**src/rtl/operand_bypass_net.sv**
```systemverilog
// Operand forwarding network for the pipelined Beta core: tracks in-flight
// destination tags, forwards Y/PC-link values to decode ports, stalls on load-use.
module operand_bypass_net #(
  parameter int unsigned XLEN       = 32,
  parameter int unsigned AW         = 5,
  parameter int unsigned NPORTS     = 2,
  parameter int unsigned NSTAGES    = 3,
  parameter int unsigned LOAD_READY = 2,
  parameter int unsigned CNT_W      = 16
) (
  input  logic                      clk,
  input  logic                      rst_n,
  input  logic                      issue_valid,
  input  logic [AW-1:0]             issue_rc,
  input  logic [1:0]                issue_kind,
  input  logic                      flush,
  input  logic [NPORTS-1:0]         rd_en,
  input  logic [NPORTS*AW-1:0]      rd_ra,
  input  logic [NPORTS*XLEN-1:0]    rf_data,
  input  logic [NSTAGES*XLEN-1:0]   stage_y,
  input  logic [NSTAGES*XLEN-1:0]   stage_pc,
  output logic [NPORTS*XLEN-1:0]    rd_out,
  output logic                      stall,
  output logic [CNT_W-1:0]          stall_count
);

  typedef enum logic [1:0] {
    K_NONE = 2'b00,
    K_ALU  = 2'b01,
    K_LINK = 2'b10,
    K_LOAD = 2'b11
  } kind_t;

  localparam logic [AW-1:0] R31 = '1;

  logic [NSTAGES-1:0] r_valid;
  logic [AW-1:0]      r_rc   [NSTAGES];
  kind_t              r_kind [NSTAGES];
  logic [CNT_W-1:0]   r_cnt;

  logic               w_issue;
  logic [NPORTS-1:0]  w_hit;
  logic [NPORTS-1:0]  w_haz;

  assign w_issue     = issue_valid && !stall && !flush;
  assign stall       = |w_haz;
  assign stall_count = r_cnt;

  // Stages always advance; a stall or flush only turns the EX slot into a bubble.
  always_ff @(posedge clk or negedge rst_n) begin
    if (!rst_n) begin
      r_valid <= '0;
      r_cnt   <= '0;
      for (int unsigned i = 0; i < NSTAGES; i++) begin
        r_rc[i]   <= '0;
        r_kind[i] <= K_NONE;
      end
    end else begin
      r_valid[0] <= w_issue;
      r_rc[0]    <= issue_rc;
      r_kind[0]  <= kind_t'(issue_kind);
      for (int unsigned i = 1; i < NSTAGES; i++) begin
        r_valid[i] <= r_valid[i-1];
        r_rc[i]    <= r_rc[i-1];
        r_kind[i]  <= r_kind[i-1];
      end
      if (stall && (r_cnt != '1))
        r_cnt <= r_cnt + CNT_W'(1);
    end
  end

  // Youngest match wins; hazard is judged on the winning entry only, so a
  // younger non-load write shadows an older load.
  always_comb begin
    rd_out = '0;
    w_hit  = '0;
    w_haz  = '0;
    for (int unsigned p = 0; p < NPORTS; p++) begin
      rd_out[p*XLEN +: XLEN] = rf_data[p*XLEN +: XLEN];
      if (rd_ra[p*AW +: AW] == R31) begin
        rd_out[p*XLEN +: XLEN] = '0;
      end else begin
        for (int unsigned i = 0; i < NSTAGES; i++) begin
          if (!w_hit[p] && r_valid[i] && (r_kind[i] != K_NONE) &&
              (r_rc[i] == rd_ra[p*AW +: AW])) begin
            w_hit[p] = 1'b1;
            rd_out[p*XLEN +: XLEN] = (r_kind[i] == K_LINK) ? stage_pc[i*XLEN +: XLEN]
                                                          : stage_y[i*XLEN +: XLEN];
            w_haz[p] = rd_en[p] && (r_kind[i] == K_LOAD) && (i < LOAD_READY);
          end
        end
      end
    end
  end

endmodule

```
**config.mk**
```make
export PLATFORM = asap7
export DESIGN_NAME = operand_bypass_net
export DESIGN_NICKNAME = d
export VERILOG_FILES = /design/src/rtl/operand_bypass_net.sv
export SDC_FILE = /design/constraint.sdc
export NUM_CORES = 1
export LEC_CHECK = 0
export BUFFER_PORTS_ARGS = -buffer_cell BUFx4_ASAP7_75t_R
export CORE_UTILIZATION = 47
export CORNER = TC
export CTS_BUF_LIST = BUFx8_ASAP7_75t_R
export CTS_CLUSTER_SIZE = 20
export DETAILED_ROUTE_END_ITERATION = 8
export PLACE_DENSITY = 0.84
export SLEW_MARGIN = 5
export SYNTH_ARGS = -nofsm -noshare
export SYNTH_HDL_FRONTEND = slang
export SYNTH_SLANG_ARGS = --single-unit
```
**constraint.sdc**
```tcl
# times in ps, capacitances in fF
create_clock -name clk -period 430 [get_ports clk]
set_input_delay 43 -clock clk [delete_from_list [all_inputs] [get_ports clk]]
set_output_delay 43 -clock clk [all_outputs]
set_load 1 [all_outputs]
```
Word-level counts from Yosys, hierarchy flattened
Cells that the tools add are included.

Bits in writable memories: 0. Output and inout port bits: 81. Input bits: 279. Bits in latches: 0. Word-level logic and storage cells: 82. Memories kept: 0. ROM bits: 0. Bits in registers: 40.

Shifts and indexed selects: 0. Div/mod/pow operators: 0. Magnitude comparators: 0. Bitwise operators: 0. Reduce and logical (&&, ||, !) cells: 32. $add $sub $neg: 1. Eq/ne operators: 14. Multiplexer cells: 27. Multiply operators: 0.

Operators by type and width (count): 2-to-1 mux 32 bit (11); equality test 5 bit (6); logical AND 1 bit (22); adder 16 x 1 -> 16 bit, second input constant (1); 2-to-1 mux 1 bit (16); != test 16 bit, second input constant (1); equality test 2 bit, second input constant (5); equality test 5 bit, second input constant (2); logical NOT 1 bit (6); nonzero test 2 bit (3); OR reduction 2 bit (1).

Longest topological paths before layout
Gate-level depths: netlist (run 1).

Word-level depth: 21. Mapped depth: 9. Depth with buffers taken out: 7.

Worst setup path after synthesis (run 1)
Ideal clock, no wire load.

Path type: reg-to-reg. From: register r_cnt[0], in the netlist stall_count[0]. To: register r_cnt[5], in the netlist stall_count[5]. Clock period less this slack: 396.1 ps. Buffers on the path: 1. Arrival: 370.2 ps. Setup time: 25.9 ps. Path slack: 33.9 ps. Stages on the path, launching flop included: 9. Data required time: 404.1 ps. Cell sequence: DFFASRHQNx1 -> OR5x1 -> OR5x1 -> OR5x1 -> OR2x2 -> NOR3x2 -> BUFx6f -> OR3x1 -> XNOR2x1.

Longest elaborated chain between the ends: 2. Elaborated cells between the ends (all ways): 3. Those cells by class: add/sub (1); eq/ne (1); reduce/logical (1).

Ends and longest elaborated chain: start: declaration (line 39) `logic [CNT_W-1:0] r_cnt;`; start signal: assignment (line 68) `r_cnt <= r_cnt + CNT_W'(1);`; branches (longest 2 deep; another with adder 16 x 1 -> 16 bit).

Several ways; the timed one is not identified. A chain may end at the register's enable or synchronous reset.

Worst setup path after layout (run 1)
From: register r_rc[6] in the netlist's numbering. To: output rd_out[30].

Longest elaborated chain between the ends: 10. Elaborated cells between the ends (all ways): 11. Those cells by class: eq/ne (1); mux (5); reduce/logical (5).

Ends and longest elaborated chain: start: declaration (line 37) `logic [AW-1:0] r_rc [NSTAGES];`; start signal: indexed assignment (line 64) `r_rc[i] <= r_rc[i-1];`; equality test 5 bit * (line 85) `(r_rc[i] == rd_ra[p*AW +: AW])) begin`; logical AND 1 bit * (line 84) `if (!w_hit[p] && r_valid[i] && (r_kind[i] != K_NONE) &&`; 2-to-1 mux 1 bit (line 84); 2-to-1 mux 1 bit (line 80) `if (rd_ra[p*AW +: AW] == R31) begin`; logical NOT 1 bit (line 84); logical AND 1 bit (3 in a row) (line 84); 2-to-1 mux 32 bit * (line 84); 2-to-1 mux 32 bit * (line 80); end: declaration (line 22) `output logic [NPORTS*XLEN-1:0] rd_out,`.

Mark *: on every way between the ends. The rest lies on a longest branch, timed or not. The select of a mux whose other input is x is not followed.

==> metrics.txt, run 1 <==
# TYPE chip_impl_metric gauge
chip_impl_info{name="most-common-layout-cells",value="306 x BUFx4_ASAP7_75t_R, 121 x AO21x1_ASAP7_75t_R, 110 x AND3x1_ASAP7_75t_R"} 1
chip_impl_metric{name="netlist_instances",unit=""} 673
chip_impl_metric{name="gr-total-overflow",unit=""} 0
chip_impl_info{name="worstSetupStartpoint",value="r_rc[6]"} 1
chip_impl_metric{name="core.rowCount",unit=""} 47
chip_impl_metric{name="vias",unit=""} 9328
chip_impl_metric{name="worstMarginPinSlew",unit="ps"} 110
chip_impl_metric{name="clock_tree_buffer_depth",unit=""} 2
chip_impl_metric{name="fin_ws",unit="ps"} -9.85
chip_impl_metric{name="worstHoldPathCells",unit=""} 1
chip_impl_info{name="start_kind",value="flop"} 1
chip_impl_info{name="top_layer_used",value="M7"} 1
chip_impl_metric{name="viasPerCell",unit=""} 8.06
chip_impl_metric{name="power.density_cell_area",unit="mW/mm²"} 3350
chip_impl_info{name="failed_checks",value="setup timing"} 1
chip_impl_metric{name="detail_route.wirelength.m2",unit="µm"} 954
chip_impl_info{name="hold_path.class",value="input port to flop"} 1
chip_impl_metric{name="count_of_final_setup_violators",unit=""} 30
chip_impl_metric{name="path_buf_inv",unit=""} 2
chip_impl_metric{name="whs",unit="ps"} 0.182
chip_impl_metric{name="numCtsBuffers",unit=""} 5
chip_impl_info{name="reg2reg_from",value="stall_count[2]"} 1
chip_impl_metric{name="antenna_cells_inserted",unit=""} 0
chip_impl_info{name="regToRegEndpoint",value="stall_count[3]"} 1
chip_impl_metric{name="async_reset_ff_frac",unit=""} 1.00
chip_impl_metric{name="final_min_period_over_clock_period",unit=""} 1.02
chip_impl_metric{name="max_clock_freq",unit="GHz"} 2.27
chip_impl_metric{name="crit_required",unit="ps"} 387
chip_impl_metric{name="worst_clock_skew",unit="ps"} 3.23
chip_impl_metric{name="yosys_warnings",unit=""} 1
chip_impl_metric{name="finalWeightedCongestion",unit=""} 0.624
chip_impl_metric{name="finalNonFillerCells",unit=""} 1158
chip_impl_info{name="post_synth_main_area_contributors",value="DFFASRHQNx1_ASAP7_75t_R 19%, AO21x1_ASAP7_75t_R 14%, AND3x1_ASAP7_75t_R 12%, AO221x1_ASAP7_75t_R 9.2%, OA21x2_ASAP7_75t_R 8.9%"} 1
chip_impl_metric{name="critical_path.max_fanout",unit=""} 4
chip_impl_metric{name="max_stage_delay",unit="ps"} 69
chip_impl_metric{name="die_width",unit="µm"} 14.9
chip_impl_metric{name="slew_viol_final",unit=""} 0
chip_impl_metric{name="leakagePower",unit="µW"} 0.117
chip_impl_metric{name="ys_seq_area_frac",unit=""} 0.194
chip_impl_info{name="rsz_0062_raised_after_global_routing",value="true"} 1
chip_impl_metric{name="global_route_wire_length_before_repair",unit="mm"} 4.75
chip_impl_metric{name="area_growth_syn_to_layout",unit="%"} 58.5
chip_impl_metric{name="final_design_area_no_fill",unit="µm²"} 124
chip_impl_metric{name="syn_area",unit="µm²"} 78.0
chip_impl_info{name="synth_ff_type",value="DFFASRHQNx1_ASAP7_75t_R"} 1
chip_impl_info{name="cts_tree",value="done"} 1
chip_impl_info{name="setup.worst_path.class",value="flop to primary output"} 1
chip_impl_metric{name="core_region_area",unit="µm²"} 163
chip_impl_metric{name="drt_drc_violations_left",unit=""} 0
chip_impl_metric{name="grt_pass1_vias",unit=""} 8423
chip_impl_info{name="worst_hold_path.endpoint",value="r_rc[14]"} 1
chip_impl_metric{name="numPortBuffers",unit=""} 359
chip_impl_metric{name="design_power_total",unit="µW"} 414
chip_impl_metric{name="synth_area_per_cell",unit="µm²"} 0.116
chip_impl_info{name="critical-path-top-delay-family",value="simple AND/OR/NAND/NOR gates"} 1
chip_impl_metric{name="detail_route.first_pass.iterations",unit=""} 4
chip_impl_metric{name="pin_count",unit=""} 360
chip_impl_metric{name="antenna_left",unit=""} 0
chip_impl_metric{name="timing.critical_path.arrival",unit="ps"} 397
chip_impl_info{name="synth_area_leader_cell",value="DFFASRHQNx1_ASAP7_75t_R"} 1
chip_impl_info{name="final_common_cell",value="BUFx4_ASAP7_75t_R"} 1
chip_impl_info{name="timing.hold.worst.start",value="issue_rc[4]"} 1
chip_impl_metric{name="m4_length",unit="µm"} 594
chip_impl_metric{name="drt_wl_total",unit="mm"} 3.28
chip_impl_metric{name="regToRegSetupSlack",unit="ps"} 32
chip_impl_metric{name="clkLatencyLatePin",unit="ps"} 50
chip_impl_metric{name="placed_area",unit="µm²"} 117
chip_impl_info{name="endpoint_kind",value="primary output"} 1
chip_impl_metric{name="post_route_cells_drive_above_1_share",unit=""} 0.572
chip_impl_metric{name="hold_viol",unit=""} 0
chip_impl_metric{name="floorplan.initialDensity",unit=""} 0.478
chip_impl_metric{name="grt_overall_usage",unit=""} 0.170
chip_impl_info{name="critPathSlowestCell",value="DFFASRHQNx1_ASAP7_75t_R"} 1
chip_impl_metric{name="cap_viol_max_count",unit=""} 0
chip_impl_metric{name="synth_largest_type_area_fraction",unit=""} 0.194
chip_impl_metric{name="detailedRoute.firstIterationViolations",unit=""} 391
chip_impl_metric{name="worst-r2r-cell-count",unit=""} 7
chip_impl_metric{name="post_drt_wl_per_cell",unit="µm"} 2.83
chip_impl_info{name="outcome",value="complete, but fails checks"} 1
chip_impl_metric{name="count_of_placed_standard_cells_including_taps",unit=""} 1127
chip_impl_metric{name="design.die.area",unit="µm²"} 222
chip_impl_metric{name="register_clock_pin_slew_on_the_reported_worst_setup_and_hold_paths",unit="ps"} 19
chip_impl_metric{name="post_synth_num_cell_types",unit=""} 28
chip_impl_metric{name="die_h",unit="µm"} 14.9
chip_impl_metric{name="yosys_register_bits",unit=""} 40
chip_impl_metric{name="nets",unit=""} 1342
chip_impl_metric{name="h-tree-depth",unit=""} 2
chip_impl_metric{name="vdd_drop_max",unit="V"} 0.00170
chip_impl_metric{name="grt_start_max_net_pins",unit=""} 41
chip_impl_info{name="root_buffer",value="BUFx8_ASAP7_75t_R"} 1
chip_impl_info{name="crit_path_cell_trace",value="XNOR2x2 -> OR4x1 -> NOR3x1 -> NOR2x2 -> BUFx3 -> AO222x2 -> OR2x2 -> OA211x2 -> BUFx6f"} 1
chip_impl_metric{name="clock_sink_count",unit=""} 40
chip_impl_metric{name="m3RoutedLength",unit="mm"} 1.40
chip_impl_metric{name="hpwlAfterDp",unit="mm"} 2.50
chip_impl_metric{name="tmin_final",unit="ps"} 440
chip_impl_metric{name="headroom_to_the_max_slew_limit",unit=""} 0.655
synthesized netlist by cell type (13+ instances only):
cell type,number
OA21x2_ASAP7_75t_R,68
XOR2x2_ASAP7_75t_R,21
BUFx2_ASAP7_75t_R,66
INVx1_ASAP7_75t_R,36
AO21x1_ASAP7_75t_R,121
AND3x1_ASAP7_75t_R,110
DFFASRHQNx1_ASAP7_75t_R,40
OA211x2_ASAP7_75t_R,57
AO221x1_ASAP7_75t_R,49
AND2x2_ASAP7_75t_R,14
OR3x1_ASAP7_75t_R,13
XNOR2x2_ASAP7_75t_R,13
power by group:
part / switching (µW) / internal, µW / total [µW]
clock network: 42.6 / 43.1 / 85.7
registers: 3.90 / 81.5 / 85.4
logic: 84.5 / 158 / 243
total: 131 / 283 / 414
through the flow:
| stage | setup slack, ps | util | setup TNS [ps] |
|---|---|---|---|
| floorplan | 33.9 | - | 0 |
| global placement | 30.8 | 0.718 | 0 |
| detailed placement | 27.2 | 0.718 | 0 |
| CTS | -7.33 | 0.740 | -34.1 |
| global route | -18.2 | 0.758 | -387 |
| finish | -9.85 | 0.758 | -115 |
flip-flops by register name, summed over array words and instances, names as in the netlist:
| signal | count |
|---|---|
| r_rc | 15 |
| r_valid | 3 |
| r_kind | 6 |
| stall_count | 16 |
routing by layer:
metal / vias to the layer above / global-route usage
M1: 3281 / -
M2: 4645 / 0.371
M3: 1113 / 0.309
M4: 277 / 0.0684
M5: 10 / 0.0890
M6: 2 / 0.00142
M7: - / 0.00178
area by class of cell:
type	count	area, µm²
Timing Repair Buffer	411	44.4
Tap cell	94	2.74
Multi-Input combinational cell	529	56.8
Sequential cell	40	15.2
Inverter	36	1.57
Clock inverter	3	0.467
Clock buffer	5	0.875
Tie cell	40	1.75
Fill cell	865	39.4
worst max-delay path by stage:
stage,to,slack (ps),cells after the start
2_1_floorplan,stall_count[5],34,8
3_3_place_gp,rd_out[17],31,9
3_5_place_dp,rd_out[17],27,9
4_1_cts,rd_out[9],-7,9
5_1_grt,rd_out[9],-18,9
6_report,rd_out[30],-10,9
logic make-up (layout without fill, tap and decap cells):
group / count (synthesis) / in the layout / synth area share
AO/OA/AOI/OAI: 302 / 302 / 0.417
XOR/XNOR: 43 / 43 / 0.0901
buffers and inverters: 103 / 455 / 0.0837
other: 1 / 40 / 0.000561
AND/OR/NAND/NOR: 184 / 184 / 0.215
flip-flops: 40 / 40 / 0.194
timing repair:
action / 4_1_cts / 5_1_grt
hold buffers: 0 / 6
resized for setup: 62 / 65
gates cloned: 1 / 1
endpoints found under the hold margin: 0 / 6
endpoints found under the setup margin: 55 / 56
pin swaps: 13 / 20
setup buffers: 7 / 8
(Power assumes the default switching activity.)
==> run 2, diff against run 1 <==
- ABC_AREA: not set -> 1
- CORE_UTILIZATION: 47 -> 25
- GPL_TIMING_DRIVEN: not set -> 1
- PLACE_DENSITY: 0.84 -> not set
==> run 2 against run 1 <==
Compared with the run above: the run now ends clean; area after synthesis is 30% higher; critical path depth is 1 lower; combinational power is 5% higher; non-clock buffer count is 3 lower; worst setup slack better by 20 ps; flip-flop and latch count stayed put; fmax is 4.7% higher; highest routed layer is now M5.
==> metrics.txt, run 2 <==
# TYPE chip_impl_metric gauge
chip_impl_metric{name="grt_start_max_net_pins",unit=""} 41
chip_impl_metric{name="finalNonFillerCells",unit=""} 1457
chip_impl_metric{name="headroom_to_the_max_slew_limit",unit=""} 0.581
chip_impl_info{name="synth_ff_type",value="DFFASRHQNx1_ASAP7_75t_R"} 1
chip_impl_metric{name="detailedRoute.firstIterationViolations",unit=""} 149
chip_impl_metric{name="area_growth_syn_to_layout",unit="%"} 43.2
chip_impl_metric{name="detailedPlace.worstSlack",unit="ps"} 42.5
chip_impl_metric{name="antenna_left",unit=""} 0
chip_impl_metric{name="m3RoutedLength",unit="mm"} 1.75
chip_impl_metric{name="die_h",unit="µm"} 22.2
chip_impl_metric{name="core.rowCount",unit=""} 74
chip_impl_metric{name="h-tree-depth",unit=""} 2
chip_impl_metric{name="finish.utilization",unit=""} 0.362
chip_impl_metric{name="nets",unit=""} 1588
chip_impl_metric{name="die_width",unit="µm"} 22.2
chip_impl_metric{name="crit_required",unit="ps"} 387
chip_impl_info{name="outcome",value="finished, final reports clean"} 1
chip_impl_metric{name="clkLatencyLatePin",unit="ps"} 48
chip_impl_metric{name="grt_pass1_vias",unit=""} 9813
chip_impl_metric{name="design.die.area",unit="µm²"} 491
chip_impl_metric{name="grt_overall_usage",unit=""} 0.0980
chip_impl_metric{name="register_clock_pin_slew_on_the_reported_worst_setup_and_hold_paths",unit="ps"} 17
chip_impl_info{name="yosys.cell_count.top_type",value="AO21x1_ASAP7_75t_R"} 1
chip_impl_metric{name="post_drt_wl_per_cell",unit="µm"} 2.82
chip_impl_info{name="final_common_cell",value="BUFx4_ASAP7_75t_R"} 1
chip_impl_metric{name="yosys_warnings",unit=""} 1
chip_impl_metric{name="synth_largest_type_area_fraction",unit=""} 0.194
chip_impl_metric{name="m4_length",unit="µm"} 518
chip_impl_metric{name="antenna_cells_inserted",unit=""} 0
chip_impl_metric{name="syn_area",unit="µm²"} 102
chip_impl_metric{name="slew_viol_final",unit=""} 0
chip_impl_metric{name="numCtsBuffers",unit=""} 5
chip_impl_metric{name="clock_tree_buffer_depth",unit=""} 2
chip_impl_metric{name="async_reset_ff_frac",unit=""} 1.00
chip_impl_metric{name="whs",unit="ps"} 2.76
chip_impl_metric{name="finalWeightedCongestion",unit=""} 0.598
chip_impl_metric{name="pin_count",unit=""} 360
chip_impl_metric{name="viasPerCell",unit=""} 7.13
chip_impl_metric{name="count_of_final_setup_violators",unit=""} 0
chip_impl_info{name="most-common-layout-cells",value="358 x BUFx4_ASAP7_75t_R, 225 x AO21x1_ASAP7_75t_R, 130 x OAI21x1_ASAP7_75t_R"} 1
chip_impl_metric{name="vias",unit=""} 10400
chip_impl_metric{name="drt_wl_total",unit="mm"} 4.11
chip_impl_metric{name="power.density_cell_area",unit="mW/mm²"} 2900
chip_impl_metric{name="post_synth_num_cell_types",unit=""} 30
chip_impl_metric{name="detail_route.wirelength.m2",unit="mm"} 1.49
chip_impl_info{name="rsz_0062_raised_after_global_routing",value="true"} 1
chip_impl_metric{name="largest_register_ff_count",unit=""} 16
chip_impl_metric{name="worst_clock_skew",unit="ps"} 2.25
chip_impl_metric{name="fin_ws",unit="ps"} 9.83
chip_impl_metric{name="global_route_wire_length_before_repair",unit="mm"} 5.89
chip_impl_info{name="post_synth_main_area_contributors",value="AO21x1_ASAP7_75t_R 19%, DFFASRHQNx1_ASAP7_75t_R 15%, OAI21x1_ASAP7_75t_R 15%, AOI21x1_ASAP7_75t_R 7.8%, OA21x2_ASAP7_75t_R 6.3%"} 1
chip_impl_metric{name="synth_area_per_cell",unit="µm²"} 0.109
chip_impl_info{name="synth_area_leader_cell",value="AO21x1_ASAP7_75t_R"} 1
chip_impl_metric{name="core_region_area",unit="µm²"} 401
chip_impl_metric{name="worstMarginPinSlew",unit="ps"} 134
chip_impl_metric{name="max_clock_freq",unit="GHz"} 2.38
chip_impl_metric{name="clock_sink_count",unit=""} 40
chip_impl_metric{name="final_min_period_over_clock_period",unit=""} 0.977
chip_impl_metric{name="gr-total-overflow",unit=""} 0
chip_impl_metric{name="ys_seq_area_frac",unit=""} 0.149
chip_impl_info{name="start_kind",value="flop"} 1
chip_impl_info{name="setup.worst_path.class",value="flop to primary output"} 1
chip_impl_metric{name="leakagePower",unit="µW"} 0.146
chip_impl_info{name="endpoint_kind",value="primary output"} 1
chip_impl_metric{name="hold_viol",unit=""} 0
chip_impl_metric{name="drt_drc_violations_left",unit=""} 0
chip_impl_metric{name="tmin_final",unit="ps"} 420
chip_impl_metric{name="detail_route.first_pass.iterations",unit=""} 4
chip_impl_metric{name="post_route_cells_drive_above_1_share",unit=""} 0.445
chip_impl_metric{name="critical_path.max_fanout",unit=""} 15
chip_impl_metric{name="count_of_placed_standard_cells_including_taps",unit=""} 1440
chip_impl_info{name="root_buffer",value="BUFx8_ASAP7_75t_R"} 1
chip_impl_metric{name="hpwlAfterDp",unit="mm"} 3.36
chip_impl_metric{name="timing.critical_path.arrival",unit="ps"} 377
chip_impl_info{name="hold_path.class",value="input port to flop"} 1
chip_impl_info{name="synth_commonest_cells",value="225 x AO21x1_ASAP7_75t_R, 130 x OAI21x1_ASAP7_75t_R, 108 x INVx1_ASAP7_75t_R"} 1
chip_impl_metric{name="vdd_drop_max",unit="V"} 0.00148
chip_impl_metric{name="yosys_register_bits",unit=""} 40
chip_impl_metric{name="netlist_instances",unit=""} 932
chip_impl_metric{name="numPortBuffers",unit=""} 359
chip_impl_info{name="cts_tree",value="done"} 1
chip_impl_metric{name="cap_viol_max_count",unit=""} 0
chip_impl_metric{name="floorplan.initialDensity",unit=""} 0.253
run 2: critical path, cell delays in order, from the launching register on:
cell                     delay, ps
DFFASRHQNx1_ASAP7_75t_R         79
XOR2x2_ASAP7_75t_R              38
NAND3x1_ASAP7_75t_R             17
NOR2x1_ASAP7_75t_R              20
OR4x2_ASAP7_75t_R               69
BUFx6f_ASAP7_75t_R              36
OA21x2_ASAP7_75t_R              23
AOI21x1_ASAP7_75t_R             13
BUFx4_ASAP7_75t_R               26
run 2: repair_timing:
item,in CTS,in global routing
setup buffers,0,10
gates resized for setup,7,26
hold buffers,0,0
pin swaps,0,7
setup endpoints to repair,36,65
hold endpoints to repair,0,0
run 2: layer usage:
metal | up-vias | track usage | part of all wire
M6 | 0 | 0 | 0
M3 | 727 | 0.180 | 0.42
M2 | 5541 | 0.222 | 0.36
M5 | 0 | 0.0429 | 0.087
M1 | 3871 | - | -
M7 | - | 0 | 0
M4 | 252 | 0.0379 | 0.13
run 2: layout make-up:
type,instances,area (µm²)
tap,148,4.32
fill,2040,256
clock buffer,5,0.875
sequential,40,15.2
tie,40,1.75
clock inverter,2,0.146
inverter,112,4.97
timing repair buffer,408,42.5
multi-input combinational,702,75.7
run 2: through the flow:
stage	instance area, µm²	setup TNS [ps]	power [µW]
5_1_grt	145	-13.8	438
3_5_place_dp	142	0	342
2_1_floorplan	103	0	223
6_report	145	0	421
3_3_place_gp	142	0	341
4_1_cts	144	0	422
run 2: logic make-up after synthesis:
logic type,count (synthesis),share of synthesized area
buffers and inverters,189,0.107
flip-flops,40,0.149
AO/OA/AOI/OAI,486,0.484
AND/OR/NAND/NOR,164,0.176
XOR/XNOR,52,0.0821
other,1,0.000431
run 2: worst paths after layout:
check	from	cells after the start	endpoint	slack [ps]
hold / removal	issue_kind[0]	1	r_kind[4]	3
hold reg to reg	r_valid[1]	1	r_valid[2]	54
min in group asynchronous	rst_n	1	stall_count[4]	6
max in group asynchronous	rst_n	1	r_kind[3]	390
setup / recovery	r_rc[5]	8	rd_out[12]	10
setup reg to reg	r_rc[13]	11	stall_count[0]	58
run 2: where the power goes:
| part | leakage, µW | internal [µW] | switching (µW) |
|---|---|---|---|
| logic | 0.138 | 145 | 109 |
| registers | 0.00658 | 81.6 | 5.24 |
| clock network | 0.00135 | 41.5 | 38.6 |
| total | 0.146 | 268 | 153 |
==> run 3, diff against run 2 <==
--- a/config.mk
+++ b/config.mk
@@ -15,2 +15,3 @@
 export GPL_TIMING_DRIVEN = 1
+export REMOVE_ABC_BUFFERS = 1
 export SLEW_MARGIN = 5
==> constraint.sdc (replaced) <==
# times in ps, capacitances in fF
create_clock -name clk -period 430 [get_ports clk]
set_input_delay 21.5 -clock clk [delete_from_list [all_inputs] [get_ports clk]]
set_output_delay 21.5 -clock clk [all_outputs]
set_load 1 [all_outputs]
==> run 3 against run 2 <==
Compared with the run above: the run now ends with setup timing unresolved; routed wire length fell by 3.5%; design area is essentially flat; die area unchanged; sequential power is essentially flat; worst setup slack worse by 31 ps; clock skew grew 0.36 ps; clock power grew 9.2%; register-to-register slack improved by 8 ps; worst hold slack lost 1.6 ps; first-iteration DRC count up 8.7%; fmax down 6.9%; total power up 1.7%.
==> metrics.txt, run 3 (synthesis results as in run 2) <==
# TYPE chip_impl_metric gauge
chip_impl_info{name="outcome",value="complete, but fails checks"} 1
chip_impl_info{name="failed_checks",value="setup timing"} 1
chip_impl_metric{name="worstMarginPinSlew",unit="ps"} 198
chip_impl_metric{name="hpwlAfterDp",unit="mm"} 3.17
chip_impl_metric{name="fin_ws",unit="ps"} -21.1
chip_impl_metric{name="cellInternalPower",unit="µW"} 271
chip_impl_metric{name="comb_pwr_share",unit=""} 0.593
chip_impl_info{name="critical-path-top-delay-family",value="simple AND/OR/NAND/NOR gates"} 1
chip_impl_metric{name="detail_route.first_pass.iterations",unit=""} 4
chip_impl_info{name="start_kind",value="flop"} 1
chip_impl_metric{name="final_design_area_no_fill",unit="µm²"} 145
chip_impl_metric{name="fin_tns_setup",unit="ps"} -217
chip_impl_metric{name="antenna_cells_inserted",unit=""} 0
chip_impl_metric{name="clkLatencyLatePin",unit="ps"} 49
chip_impl_metric{name="tmin_final",unit="ps"} 451
chip_impl_metric{name="grt.m2_usage",unit=""} 0.206
chip_impl_info{name="rsz_0062_raised_after_global_routing",value="false"} 1
chip_impl_metric{name="finalNonFillerCells",unit=""} 1470
chip_impl_metric{name="largest_register_ff_count",unit=""} 16
chip_impl_metric{name="clkPwrFrac",unit=""} 0.204
chip_impl_metric{name="viasPerCell",unit=""} 7.00
chip_impl_metric{name="power.density_cell_area",unit="mW/mm²"} 2950
chip_impl_metric{name="post_route_cells_drive_above_1_share",unit=""} 0.448
chip_impl_metric{name="area_growth_syn_to_layout",unit="%"} 43.0
chip_impl_metric{name="global_route_wire_length_before_repair",unit="mm"} 5.70
chip_impl_metric{name="global_routing_usage_on_m3",unit=""} 0.182
chip_impl_metric{name="leakagePower",unit="µW"} 0.142
chip_impl_metric{name="die_width",unit="µm"} 22.2
chip_impl_metric{name="max_stage_delay",unit="ps"} 64
chip_impl_metric{name="final-seq-area",unit="µm²"} 15.2
chip_impl_info{name="critPathSlowestCell",value="DFFASRHQNx1_ASAP7_75t_R"} 1
chip_impl_metric{name="critical_path.max_fanout",unit=""} 64
chip_impl_metric{name="crit_required",unit="ps"} 409
chip_impl_metric{name="max_clock_freq",unit="GHz"} 2.22
chip_impl_metric{name="hold_viol",unit=""} 0
chip_impl_metric{name="vias",unit=""} 10300
chip_impl_metric{name="vdd_drop_max",unit="V"} 0.00145
chip_impl_metric{name="gr-total-overflow",unit=""} 0
chip_impl_metric{name="grt_start_max_net_pins",unit=""} 65
chip_impl_metric{name="nets",unit=""} 1600
chip_impl_info{name="most-common-layout-cells",value="359 x BUFx4_ASAP7_75t_R, 225 x AO21x1_ASAP7_75t_R, 130 x OAI21x1_ASAP7_75t_R"} 1
chip_impl_metric{name="timing.critical_path.arrival",unit="ps"} 430
chip_impl_metric{name="cap_viol_max_count",unit=""} 0
chip_impl_metric{name="antenna_left",unit=""} 0
chip_impl_metric{name="placed_area",unit="µm²"} 142
chip_impl_metric{name="clock_sink_count",unit=""} 40
chip_impl_metric{name="count_of_final_setup_violators",unit=""} 16
chip_impl_metric{name="design.die.area",unit="µm²"} 491
chip_impl_metric{name="clock_tree_buffer_depth",unit=""} 2
chip_impl_info{name="endpoint_kind",value="primary output"} 1
chip_impl_metric{name="power.share.switching",unit=""} 0.366
chip_impl_metric{name="proportion_of_power_drawn_by_flip_flops_and_latches",unit=""} 0.202
chip_impl_metric{name="die_h",unit="µm"} 22.2
chip_impl_metric{name="drt_drc_violations_left",unit=""} 0
chip_impl_metric{name="count_of_placed_standard_cells_including_taps",unit=""} 1438
chip_impl_info{name="crit_path_cell_trace",value="AOI21x1 -> INVx1 -> NOR2x1 -> NAND3x2 -> AND3x1 -> NAND2x2 -> BUFx10 -> OA21x2 -> AOI21x1 -> BUFx4"} 1
chip_impl_metric{name="core_region_area",unit="µm²"} 401
chip_impl_metric{name="worst_clock_skew",unit="ps"} 2.61
chip_impl_metric{name="total_area_of_multi_input_combinational_cells",unit="µm²"} 75.6
chip_impl_metric{name="h-tree-depth",unit=""} 2
chip_impl_metric{name="fillcell_total",unit=""} 2047
chip_impl_info{name="final_common_cell",value="BUFx4_ASAP7_75t_R"} 1
chip_impl_metric{name="drt_wl_total",unit="mm"} 3.97
chip_impl_metric{name="switching_power",unit="µW"} 157
chip_impl_metric{name="path_buf_inv",unit=""} 3
chip_impl_metric{name="whs",unit="ps"} 1.13
chip_impl_info{name="grt_busiest_layer",value="M2"} 1
chip_impl_metric{name="numCtsBuffers",unit=""} 5
chip_impl_metric{name="numPortBuffers",unit=""} 359
chip_impl_info{name="critPathMostFrequentCell",value="AOI21x1_ASAP7_75t_R"} 1
chip_impl_metric{name="finalWeightedCongestion",unit=""} 0.581
chip_impl_metric{name="headroom_to_the_max_slew_limit",unit=""} 0.382
chip_impl_info{name="root_buffer",value="BUFx8_ASAP7_75t_R"} 1
chip_impl_metric{name="grt_pass1_vias",unit=""} 9757
chip_impl_metric{name="final_min_period_over_clock_period",unit=""} 1.05
chip_impl_metric{name="gr-usage-m4",unit=""} 0.0395
chip_impl_info{name="setup.worst_path.class",value="flop to primary output"} 1
chip_impl_info{name="cts_tree",value="done"} 1
chip_impl_metric{name="pin_count",unit=""} 360
chip_impl_info{name="hold_path.class",value="input port to async pin"} 1
chip_impl_metric{name="slew_viol_final",unit=""} 0
chip_impl_metric{name="detailedRoute.firstIterationViolations",unit=""} 162
chip_impl_metric{name="floorplan.initialDensity",unit=""} 0.253
chip_impl_metric{name="core.rowCount",unit=""} 74
chip_impl_metric{name="finish.utilization",unit=""} 0.362
chip_impl_metric{name="register_clock_pin_slew_on_the_reported_worst_setup_and_hold_paths",unit="ps"} 17
chip_impl_metric{name="post_drt_wl_per_cell",unit="µm"} 2.70
chip_impl_metric{name="grt_overall_usage",unit=""} 0.0947
run 3: metrics by stage:
stage / total power (µW) / setup WS [ps]
final: 428 / -21.1
after global routing: 444 / 0.598
after CTS: 429 / 3.53
after detailed placement: 339 / 54.1
after global placement: 338 / 57.1
after floorplan: 219 / -164
run 3: worst paths after layout:
kind / end / depth (start not counted) / slack (ps) / startpoint
worst max-delay path: rd_out[49] / 10 / -21 / r_kind[4]
worst min-delay path: r_rc[11] / 2 / 1 / rst_n
worst max register to register: stall_count[3] / 10 / 65 / r_rc[11]
worst min register to register: r_valid[1] / 1 / 53 / r_valid[0]
max in group asynchronous: r_kind[0] / 2 / 396 / rst_n
min in group clk: r_rc[14] / 3 / 14 / issue_rc[4]
run 3: timing repair:
item                                    in CTS  in global routing
endpoints found under the setup margin       7                 54
setup buffers                                0                  7
pin swaps                                    0                  1
endpoints found under the hold margin       48                  0
resized for setup                            1                 10
hold buffers                                17                  0
run 3: layout make-up:
cell class | instances | area share
Clock buffer | 5 | 0.00602
Clock inverter | 3 | 0.00191
Inverter | 112 | 0.0342
Multi-Input combinational cell | 702 | 0.520
Sequential cell | 40 | 0.104
Tap cell | 148 | 0.0297
Tie cell | 40 | 0.0120
Timing Repair Buffer | 420 | 0.291
run 3: layer usage:
layer  share of wire  wire (µm)
M7                 0          0
M6                 0          0
M5             0.069        275
M4              0.15        578
M3              0.44       1730
M2              0.35       1390
run 3: power groups by stage:
stage                     logic (µW)  clock network [µW]  registers [µW]
after floorplan                  127                   0            91.7
after global placement           249                   0            88.9
after detailed placement         250                   0            89.0
after CTS                        253                88.9            87.1
after global routing             265                91.9            87.1
final                            254                87.5            86.7
